[src/rtl/fifo_pkg.sv]
// Shared definitions for the FIFO read-side packer.
// Contents:
//   DefW / DefN : default FIFO word width and words packed per output word
//   state_e     : packer FSM state (StFill while collecting, StOut while presenting)
package fifo_pkg;

   localparam int unsigned DefW = 4;
   localparam int unsigned DefN = 4;

   typedef enum logic {
      StFill,
      StOut
   } state_e;

endpackage

[src/rtl/fifo_rd_packer_if.sv]
// Bus bundle between the packer, its upstream FIFO read port and the downstream consumer.
// Optional feature macro: FIFO_PACK_FLUSH_EN (adds flush and out_cnt).
// Signals:
//   fifo_empty : upstream FIFO empty flag
//   fifo_re    : FIFO read strobe (packer drives)
//   fifo_rd    : FIFO read data, valid one cycle after fifo_re
//   out_data   : packed word, first FIFO word in the LSBs
//   out_valid  : out_data valid
//   out_ready  : downstream accepts out_data when out_valid && out_ready
//   flush      : request to emit a partial word              (FIFO_PACK_FLUSH_EN)
//   out_cnt    : number of valid FIFO words held in out_data (FIFO_PACK_FLUSH_EN)
// Modports: master = packer side, slave = surrounding FIFO/consumer side.
interface fifo_rd_packer_if
   import fifo_pkg::*;
#(
   parameter int unsigned W = DefW,
   parameter int unsigned N = DefN
);

   logic             fifo_empty;
   logic             fifo_re;
   logic [W-1:0]     fifo_rd;
   logic [N*W-1:0]   out_data;
   logic             out_valid;
   logic             out_ready;

`ifdef FIFO_PACK_FLUSH_EN
   logic                   flush;
   logic [$clog2(N+1)-1:0] out_cnt;

   modport master (
      input  fifo_empty, fifo_rd, out_ready, flush,
      output fifo_re, out_data, out_valid, out_cnt
   );

   modport slave (
      output fifo_empty, fifo_rd, out_ready, flush,
      input  fifo_re, out_data, out_valid, out_cnt
   );
`else
   modport master (
      input  fifo_empty, fifo_rd, out_ready,
      output fifo_re, out_data, out_valid
   );

   modport slave (
      output fifo_empty, fifo_rd, out_ready,
      input  fifo_re, out_data, out_valid
   );
`endif

endinterface

[src/rtl/fifo_rd_packer.sv]
// Reads W-bit words from a FIFO read port and packs N of them into one N*W-bit output word.
// Optional feature macro: FIFO_PACK_FLUSH_EN (flush request emits a partial word; out_cnt
// reports how many slots are valid).
// Ports:
//   clk : sole clock, rising edge
//   rst : synchronous active-high reset
//   bus : fifo_rd_packer_if.master (FIFO read side + packed output handshake)
// W and N must match the parameters of the connected interface instance.
module fifo_rd_packer
   import fifo_pkg::*;
#(
   parameter int unsigned W = DefW,
   parameter int unsigned N = DefN
) (
   input logic               clk,
   input logic               rst,
   fifo_rd_packer_if.master  bus
);

   localparam int unsigned CW = $clog2(N + 1);
   typedef logic [CW-1:0] cnt_t;

   state_e         state_q, state_d;
   cnt_t           cnt_q, cnt_d;
   logic           pend_q;
   logic [N*W-1:0] data_q, data_d;
   logic           valid_q, valid_d;
   logic           hs;
   logic           word_done;
   cnt_t           cnt_base;
   logic           fifo_re;
   logic           flush_q;
   logic           flush_go;

`ifdef FIFO_PACK_FLUSH_EN
   logic flush_d;
   logic flush_drop;
   cnt_t out_cnt_q, out_cnt_d;

   // A flush only acts once no read is in flight, so the partial word is complete.
   assign flush_go   = flush_q && !pend_q && (state_q == StFill) && (cnt_q != '0);
   assign flush_drop = flush_q && !pend_q && (state_q == StFill) && (cnt_q == '0);
`else
   assign flush_q  = 1'b0;
   assign flush_go = 1'b0;
`endif

   assign hs        = valid_q && bus.out_ready;
   assign word_done = (state_q == StFill) && pend_q && (cnt_q == cnt_t'(N - 1));
   // On the handshake the word is gone, so a read landing now or later starts at slot 0.
   assign cnt_base  = hs ? '0 : cnt_q;

   // State register
   always_ff @(posedge clk) begin
      if (rst) begin
         state_q <= StFill;
      end else begin
         state_q <= state_d;
      end
   end

   // Next-state logic
   always_comb begin
      state_d = state_q;
      unique case (state_q)
         StFill:  if (word_done || flush_go) state_d = StOut;
         StOut:   if (hs) state_d = StFill;
         default: state_d = StFill;
      endcase
   end

   // Outputs and datapath next values
   always_comb begin
      // Never request more words than free slots, counting a read still in flight.
      fifo_re = !bus.fifo_empty && !rst && !flush_q &&
                ((32'(cnt_base) + 32'(pend_q)) < N) &&
                ((state_q == StFill) || hs);

      data_d = hs ? '0 : data_q;
      cnt_d  = cnt_base;
      if (pend_q) begin
         for (int unsigned i = 0; i < N; i++) begin
            if (cnt_base == cnt_t'(i)) data_d[i*W +: W] = bus.fifo_rd;
         end
         cnt_d = cnt_base + cnt_t'(1);
      end

      valid_d = valid_q;
      if (hs) valid_d = 1'b0;
      if (word_done || flush_go) valid_d = 1'b1;

`ifdef FIFO_PACK_FLUSH_EN
      out_cnt_d = out_cnt_q;
      if (word_done) out_cnt_d = cnt_t'(N);
      if (flush_go) out_cnt_d = cnt_q;
      flush_d = (flush_q && !(flush_go || flush_drop)) || bus.flush;
`endif
   end

   always_ff @(posedge clk) begin
      if (rst) begin
         cnt_q   <= '0;
         pend_q  <= 1'b0;
         data_q  <= '0;
         valid_q <= 1'b0;
      end else begin
         cnt_q   <= cnt_d;
         pend_q  <= fifo_re;
         data_q  <= data_d;
         valid_q <= valid_d;
      end
   end

`ifdef FIFO_PACK_FLUSH_EN
   always_ff @(posedge clk) begin
      if (rst) begin
         out_cnt_q <= '0;
         flush_q   <= 1'b0;
      end else begin
         out_cnt_q <= out_cnt_d;
         flush_q   <= flush_d;
      end
   end

   assign bus.out_cnt = out_cnt_q;
`endif

   assign bus.fifo_re   = fifo_re;
   assign bus.out_data  = data_q;
   assign bus.out_valid = valid_q;

endmodule
[src/flat_wrapper.sv]
// flat-port wrapper written by rule: the top's interface ports become plain ports
module fifo_rd_packer_flat import fifo_pkg::*;
#(
   parameter int unsigned W = DefW,
   parameter int unsigned N = DefN
)
  (clk, rst, bus_fifo_empty, bus_fifo_rd, bus_out_ready, bus_fifo_re, bus_out_data, bus_out_valid);
  fifo_rd_packer_if #(.W(W), .N(N)) bus_i ();
  input logic clk;
  input logic rst;
  input wire logic [$bits(bus_i.fifo_empty)-1:0] bus_fifo_empty;
  input wire logic [$bits(bus_i.fifo_rd)-1:0] bus_fifo_rd;
  input wire logic [$bits(bus_i.out_ready)-1:0] bus_out_ready;
  output wire logic [$bits(bus_i.fifo_re)-1:0] bus_fifo_re;
  output wire logic [$bits(bus_i.out_data)-1:0] bus_out_data;
  output wire logic [$bits(bus_i.out_valid)-1:0] bus_out_valid;
  assign bus_i.fifo_empty = bus_fifo_empty;
  assign bus_i.fifo_rd = bus_fifo_rd;
  assign bus_i.out_ready = bus_out_ready;
  assign bus_fifo_re = bus_i.fifo_re;
  assign bus_out_data = bus_i.out_data;
  assign bus_out_valid = bus_i.out_valid;
  fifo_rd_packer #(.W(W), .N(N)) u_core (.clk(clk), .rst(rst), .bus(bus_i));
endmodule
[config.mk]
export PLATFORM = ihp-sg13g2
export DESIGN_NAME = fifo_rd_packer_flat
export DESIGN_NICKNAME = d
export VERILOG_FILES = /design/src/rtl/fifo_pkg.sv /design/src/rtl/fifo_rd_packer_if.sv /design/src/rtl/fifo_rd_packer.sv /design/src/flat_wrapper.sv
export SDC_FILE = /design/constraint.sdc
export NUM_CORES = 1
export LEC_CHECK = 0
export ABC_AREA = 1
export BUFFER_PORTS_ARGS = -buffer_cell sg13g2_buf_4
export CORE_MARGIN = 25
export CORE_UTILIZATION = 26
export CTS_CLUSTER_DIAMETER = 50
export DETAILED_ROUTE_END_ITERATION = 12
export GPL_TIMING_DRIVEN = 0
export HOLD_SLACK_MARGIN = 0.03
export SYNTH_ARGS = -nofsm -noshare
export SYNTH_HDL_FRONTEND = slang
export SYNTH_SLANG_ARGS = --single-unit
export TNS_END_PERCENT = 30
[constraint.sdc]
create_clock -name clk -period 1 [get_ports clk]
set_clock_uncertainty 0.1 [all_clocks]
set_input_delay 0 -clock clk [delete_from_list [all_inputs] [get_ports clk]]
set_output_delay 0 -clock clk [all_outputs]
set_load 0.01 [all_outputs]
==> impl_metrics.toml, run 1 <==
[detailed_routing]
metal2_wirelength_um = 2260
via_count = 1057
routedWlPerCell_um = 19.3
drtAntennaViolNets = 0
detailroute.wirelength.metal4_um = 44
drcViolationCount = 0
vias_per_cell = 4.78
routed_wl_um = 4260
dr.pass1.iters = 4
drt_first_iter_violations = 40
metal3_wire_length_um = 1960

[status]
violations_in_the_final_reports = "negative hold slack, negative setup slack"
outcome = "finished with violations"

[power]
power_frac_seq_pct = 69.8
irDropWorstVdd_mv = 9.06
p_int_w = 0.00149
power.switching_w = 0.000276
pwr-share-clk_pct = 21.7
p_leak_nw = 280
power.share.switching_pct = 15.7
power_density_nw_per_um2 = 578
power_frac_comb_pct = 8.5

[sta]
holdWs_ns = -0.131
timing.final.setup_violations = 14
fmax_mhz = 918
hold_viol_final = 9
final.period_utilization_pct = 109
rsz_0062_raised_after_global_routing = "true"
timing.final.ws_setup_ns = -0.0888
slew_viol_final = 0
timing_worst_slew_pin_value_ns = 0.164
period_needed_ns = 1.09
maxSlewHeadroom_pct = 93.4
pins_over_their_fanout_limit = 0

[clock_tree]
cts.htree.levels = 2
clock-sinks = 22
clkSlewWorstSetupHoldPaths_ns = 0.04
holdBufCountCts = 7
cts_buffer_depth = 2
tritoncts = "done"
worstSkewPairLatency_ns = 0.19
cts_made_buffers = 5
ctsRootBufferMaster = "sg13g2_buf_4"

[logic_synthesis]
syn_area_um2 = 2010
synth.top_cell.area_share_pct = 53.5
synth_compound_area_share_pct = 6.66
yosys.area.top_type = "sg13g2_dfrbpq_1"
synthMuxAreaShare_pct = 0
post_synth.cell_area_avg_um2 = 14.4
yosysWarnings = 1
simple_gate_portion_of_the_synthesized_area_pct = 34.0
yosys-top-cells-area = "sg13g2_dfrbpq_1 54%, sg13g2_nand2_1 16%, sg13g2_nor2_1 8.6%"
synth.lib_cells_used.distinct = 18
synthesis.instances = 140
synth_comb_area_leader = "simple AND/OR/NAND/NOR gates"
ys_seq_elements = 22
synth_seq_area_share_pct = 53.5
synth-xor-area-share_pct = 0

[global_route]
vias_in_the_first_global_route = 1059
grt_pass1_wl_um = 6560
grt_start_max_net_pins = 9
track_usage_pct = 3.10
grt_antenna_before_repair = 0
globalRouteOverflowTotal = 0

[hold_path]
holdCritPathClass = "primary input to flop"
holdCritStartpoint = "rst"

[floorplanning]
die_area_um2 = 19000
initial_core_util_pct = 27.7
floorplan.die.height_um = 138
fp_rows = 22
tap-cell-count = 0
pin_count = 26
die_width_um = 138
coreArea_um2 = 7260

[layout]
combined_area_of_the_multi_input_logic_cells_um2 = 873
nets = 229
area_delta_synth_final_pct = 51.6
number_of_inserted_filler_cells_in_the_final_layout = 464
final_core_util_pct = 42.0
post_route_cells_drive_above_1_share_pct = 26.2
num_antenna_cells = 0
layout.cells.non_filler = 221
sequential_cell_area_um2 = 1080

[placement]
post-place-cells = 189
place_congestion = 0.470
dpl.hpwl_um = 3090
io_buffer_count = 25
place_worst_setup_slack_ns = -0.316

[critical_path]
critical_path_peak_fanout = 2
cp.required_ns = 0.90
rr_startpoint = "u_core.bus.out_valid$_SDFFE_PP0P_"
cp_data_arrival_time_ns = 0.99
crit_type = "flop to output port"
setup.worst_path.end_class = "output port"
crit_path_start = "u_core.bus.out_valid$_SDFFE_PP0P_"
critical_path.startpoint_type = "flop"

[job]
max-cap-violations = 0
==> sequential cells by signal, summed over array words and instances, names as in the netlist <==
signal,cells
u_core.bus.out_data,16
u_core.cnt_q,3
u_core.bus.out_valid,1
u_core.pend_q,1
u_core.state_q,1
==> through the flow <==
step / power [W] / instance area [µm²] / setup TNS [ns]
after floorplan: 0.00130 / 2170 / 0
after global placement: 0.00136 / 2530 / -0.810
after detailed placement: 0.00136 / 2550 / -4.13
after CTS: 0.00178 / 2970 / -0.356
after global routing: 0.00184 / 3050 / -1.90
final: 0.00176 / 3050 / -0.528
==> repair_timing <==
item / in CTS / in global routing
setup buffers: 11 / 7
gates resized for setup: 22 / 7
cloned: 0 / 0
endpoints found under the hold margin: 22 / 10
endpoints found under the setup margin: 22 / 22
pin swaps: 9 / 10
==> layer usage <==
layer / track usage (%) / part of all wire (%) / vias to the layer above
Metal5: 0 / 0 / -
Metal2: 7.47 / 53 / 454
Metal1: - / - / 595
Metal3: 5.19 / 46 / 8
Metal4: 0 / 1.0 / 0
==> layout by cell type, fill, tap and decap left out <==
master / synthesis / routed
sg13g2_nand4_1: 1 / 1
sg13g2_buf_8: 1 / 5
sg13g2_o21ai_1: 3 / 3
sg13g2_nand3_1: 4 / 4
sg13g2_nor2b_1: 5 / 5
sg13g2_buf_2: 1 / 1
sg13g2_nand2_1: 45 / 37
sg13g2_a22oi_1: 1 / 1
sg13g2_nor2_2: 0 / 3
sg13g2_nor3_2: 2 / 4
sg13g2_nor2_1: 24 / 21
sg13g2_dfrbpq_2: 0 / 2
sg13g2_tiehi: 1 / 22
sg13g2_inv_8: 0 / 1
sg13g2_a21oi_1: 9 / 9
sg13g2_buf_4: 0 / 30
sg13g2_nor3_1: 4 / 2
sg13g2_nand2_2: 2 / 10
sg13g2_inv_1: 13 / 14
sg13g2_a21oi_2: 1 / 1
sg13g2_buf_1: 1 / 17
sg13g2_dlygate4sd3_1: 0 / 7
sg13g2_buf_16: 0 / 1
sg13g2_dfrbpq_1: 22 / 20
==> worst max-delay path, cell delays in order, from the launching register on <==
cell and delay [ns]:
sg13g2_dfrbpq_2 0.19, sg13g2_nand2_2 0.04, sg13g2_buf_1 0.11, sg13g2_nand2_2 0.09, sg13g2_nor3_2 0.11, sg13g2_nand2_1 0.09, sg13g2_nand2_2 0.05, sg13g2_nor2_2 0.04
sg13g2_buf_8 0.07
==> final cells by class <==
| class | count | area share [%] |
|---|---|---|
| Timing Repair Buffer | 53 | 24.0 |
| Clock inverter | 2 | 0.357 |
| Sequential cell | 22 | 35.4 |
| Inverter | 13 | 2.73 |
| Multi-Input combinational cell | 101 | 28.6 |
| Tie cell | 22 | 5.23 |
| Clock buffer | 5 | 2.38 |
| Buffer | 3 | 1.31 |
==> power by group through the flow <==
stage | logic [W] | registers, W | clock network (W)
3_5_place_dp | 0.000119 | 0.00124 | 0
6_report | 0.000150 | 0.00123 | 0.000382
2_1_floorplan | 0.0000584 | 0.00125 | 0
4_1_cts | 0.000147 | 0.00123 | 0.000401
5_1_grt | 0.000167 | 0.00123 | 0.000438
3_3_place_gp | 0.000117 | 0.00124 | 0
==> logic make-up after synthesis <==
group	count (synthesis)
compound gates	14
buf+inv	16
flops	22
other cells	1
simple gates	87
==> cells in the mapped netlist <==
library cell,instances
sg13g2_nand3_1,4
sg13g2_nor2_1,24
sg13g2_buf_8,1
sg13g2_nand2_2,2
sg13g2_buf_2,1
sg13g2_nand4_1,1
sg13g2_nand2_1,45
sg13g2_a22oi_1,1
sg13g2_nor3_2,2
sg13g2_a21oi_2,1
sg13g2_nor2b_1,5
sg13g2_dfrbpq_1,22
sg13g2_inv_1,13
sg13g2_nor3_1,4
sg13g2_buf_1,1
sg13g2_o21ai_1,3
sg13g2_tiehi,1
sg13g2_a21oi_1,9
==> path summary, 6_finish.rpt <==
| path | to | slack (ns) | cells past startpoint |
|---|---|---|---|
| hold / removal | u_core.state_q$_SDFF_PP0_ | -0.13 | 2 |
| hold reg to reg | u_core.bus.out_data[15]$_SDFF_PP0_ | 0.21 | 2 |
| setup reg to reg | u_core.bus.out_data[0]$_SDFF_PP0_ | -0.07 | 9 |
| setup / recovery | bus_fifo_re | -0.09 | 8 |
No activity file was read; power rests on OpenSTA's default activity.
==> run 2, diff against run 1 <==
==> constraint.sdc (replaced) <==
create_clock -name clk -period 1 [get_ports clk]
set_clock_uncertainty 0.1 [all_clocks]
set_input_delay 0.15 -clock clk [delete_from_list [all_inputs] [get_ports clk]]
set_output_delay 0.15 -clock clk [all_outputs]
set_load 0.01 [all_outputs]
==> impl_metrics.toml, run 2 (synthesis gave the netlist of run 1 again) <==
[detailed_routing]
detailroute.wirelength.metal4_um = 32
dr.pass1.iters = 4
routedWlPerCell_um = 20.1
drt_first_iter_violations = 27
vias_per_cell = 4.72
routed_wl_um = 4430
metal2_wirelength_um = 2390
metal3_wire_length_um = 2000
drtAntennaViolNets = 0
drcViolationCount = 0
via_count = 1038

[placement]
place_congestion = 0.474
io_buffer_count = 25
dpl.hpwl_um = 3230

[floorplanning]
fp_rows = 22
floorplan.die.height_um = 138
die_width_um = 138
coreArea_um2 = 7260
tap-cell-count = 0
initial_core_util_pct = 27.7
pin_count = 26
die_area_um2 = 19000

[sta]
pins_over_their_fanout_limit = 0
hold_viol_final = 0
timing_worst_slew_pin_value_ns = 0.259
final.period_utilization_pct = 123
period_needed_ns = 1.23
holdWs_ns = 0.0484
rsz_0062_raised_after_global_routing = "true"
slew_viol_final = 0
timing.final.ws_setup_ns = -0.228
fmax_mhz = 814
maxSlewHeadroom_pct = 89.7
timing.final.setup_violations = 15

[hold_path]
worstHoldEndpoint = "u_core.bus.out_data[12]$_SDFF_PP0_"
holdCritPathClass = "primary input to flop"
holdCritStartpoint = "bus_fifo_rd[0]"
whs_path_depth = 3

[global_route]
globalRouteOverflowTotal = 0
grt_start_max_net_pins = 9
grt_antenna_before_repair = 0
vias_in_the_first_global_route = 1031
grt_pass1_wl_um = 6420
track_usage_pct = 3.02

[critical_path]
critPathTopFamily = "simple AND/OR/NAND/NOR gates"
crit-reg2reg-capture = "u_core.bus.out_data[6]$_SDFF_PP0_"
timing.critical_path.slowest_stage_cell = "sg13g2_dfrbpq_2"
ff2ff_setup_slack_ns = -0.20
rr_startpoint = "u_core.bus.out_valid$_SDFFE_PP0P_"
critical_path_peak_fanout = 2
critical-path-max-stage-delay_ns = 0.19
cp.required_ns = 0.75
most_frequent_cell_on_the_critical_path = "sg13g2_nand2_2"
cp_num_buf_inv = 3
critical_path.startpoint_type = "flop"
cp_data_arrival_time_ns = 0.98
crit_type = "flop to output port"
rr_worst_depth = 10
setup.worst_path.end_class = "output port"
crit_chain = "nand2_2, buf_1, buf_2, nand2_2, nor3_2, nand2_1, nand2_2, nor2_2, buf_8"

[layout]
num_antenna_cells = 0
number_of_inserted_filler_cells_in_the_final_layout = 467
mostFrequentLayoutCell = "sg13g2_nand2_1"
flip_flop_count_of_the_largest_register_after_layout = 16
layout.cells.most_common_list = "31 x sg13g2_nand2_1, 29 x sg13g2_buf_4, 22 x sg13g2_tiehi"
post_route_cells_drive_above_1_share_pct = 31.8
area_delta_synth_final_pct = 52.4
nets = 228

[clock_tree]
cts_buffer_depth = 2
worstSkewPairLatency_ns = 0.20
tritoncts = "done"
cts.htree.levels = 2
cts_made_buffers = 5
clkSlewWorstSetupHoldPaths_ns = 0.05
ctsRootBufferMaster = "sg13g2_buf_4"
clock-sinks = 22

[status]
outcome = "finished with violations"
violations_in_the_final_reports = "negative setup slack"

[job]
max-cap-violations = 0

[power]
power_density_nw_per_um2 = 578
irDropWorstVdd_mv = 2.93
p_leak_nw = 279
finalPower_w = 0.00177
-- run 2: per-layer routing --
layer	vias up	share of wire (%)	GRT usage, %
Metal5	-	0	0
Metal3	12	45	5.48
Metal4	0	0.72	0
Metal1	595	-	-
Metal2	431	54	6.69
-- run 2: layout make-up --
| class | count | area [µm²] | share of cell area (%) |
|---|---|---|---|
| Sequential cell | 22 | 1080 | 35.2 |
| Multi-Input combinational cell | 101 | 905 | 29.5 |
| Timing Repair Buffer | 52 | 700 | 22.8 |
| Tie cell | 22 | 160 | 5.20 |
| Inverter | 13 | 83.5 | 2.72 |
| Clock buffer | 5 | 72.6 | 2.36 |
| Buffer | 3 | 56.2 | 1.83 |
| Clock inverter | 2 | 10.9 | 0.355 |
-- run 2: power breakdown --
part	switching (W)	internal, W	total (W)
clock	0.000201	0.000190	0.000392
combinational	0.0000761	0.0000743	0.000150
sequential	0.0000128	0.00122	0.00123
-- run 2: tightest hold or removal path: cells and delay by family --
kind	cells	cell delay, ns
buffers and inverters	1	0.06
AO/OA/AOI/OAI	1	0.06
AND/OR/NAND/NOR	1	0.04
-- run 2: timing repair --
item,4_1_cts,5_1_grt
hold buffers,1,1
pin swaps,6,12
setup endpoints to repair,22,21
gates resized for setup,16,28
setup buffers,7,15
hold endpoints to repair,5,1
-- run 2: metrics by stage --
stage	util [%]	cells	setup WS, ns	TNS, ns	cell area, µm²
after detailed placement	35.2	189	-0.316	-4.07	2550
after global routing	42.3	220	-0.313	-3.07	3070
after floorplan	-	161	0.0302	0	2170
after CTS	38.3	204	-0.283	-2.10	2790
after global placement	34.9	186	-0.142	-0.503	2530
final	42.3	220	-0.228	-1.75	3070
-- run 2: worst max path at each step --
stage	cells past startpoint	startpoint	end
6_report	9	u_core.bus.out_valid$_SDFFE_PP0P_	bus_fifo_re
2_1_floorplan	7	u_core.bus.out_valid$_SDFFE_PP0P_	bus_fifo_re
3_5_place_dp	10	bus_out_ready	u_core.bus.out_data[4]$_SDFF_PP0_
3_3_place_gp	7	u_core.cnt_q[2]$_SDFF_PP0_	bus_fifo_re
4_1_cts	9	u_core.bus.out_valid$_SDFFE_PP0P_	bus_fifo_re
5_1_grt	9	u_core.bus.out_valid$_SDFFE_PP0P_	bus_fifo_re
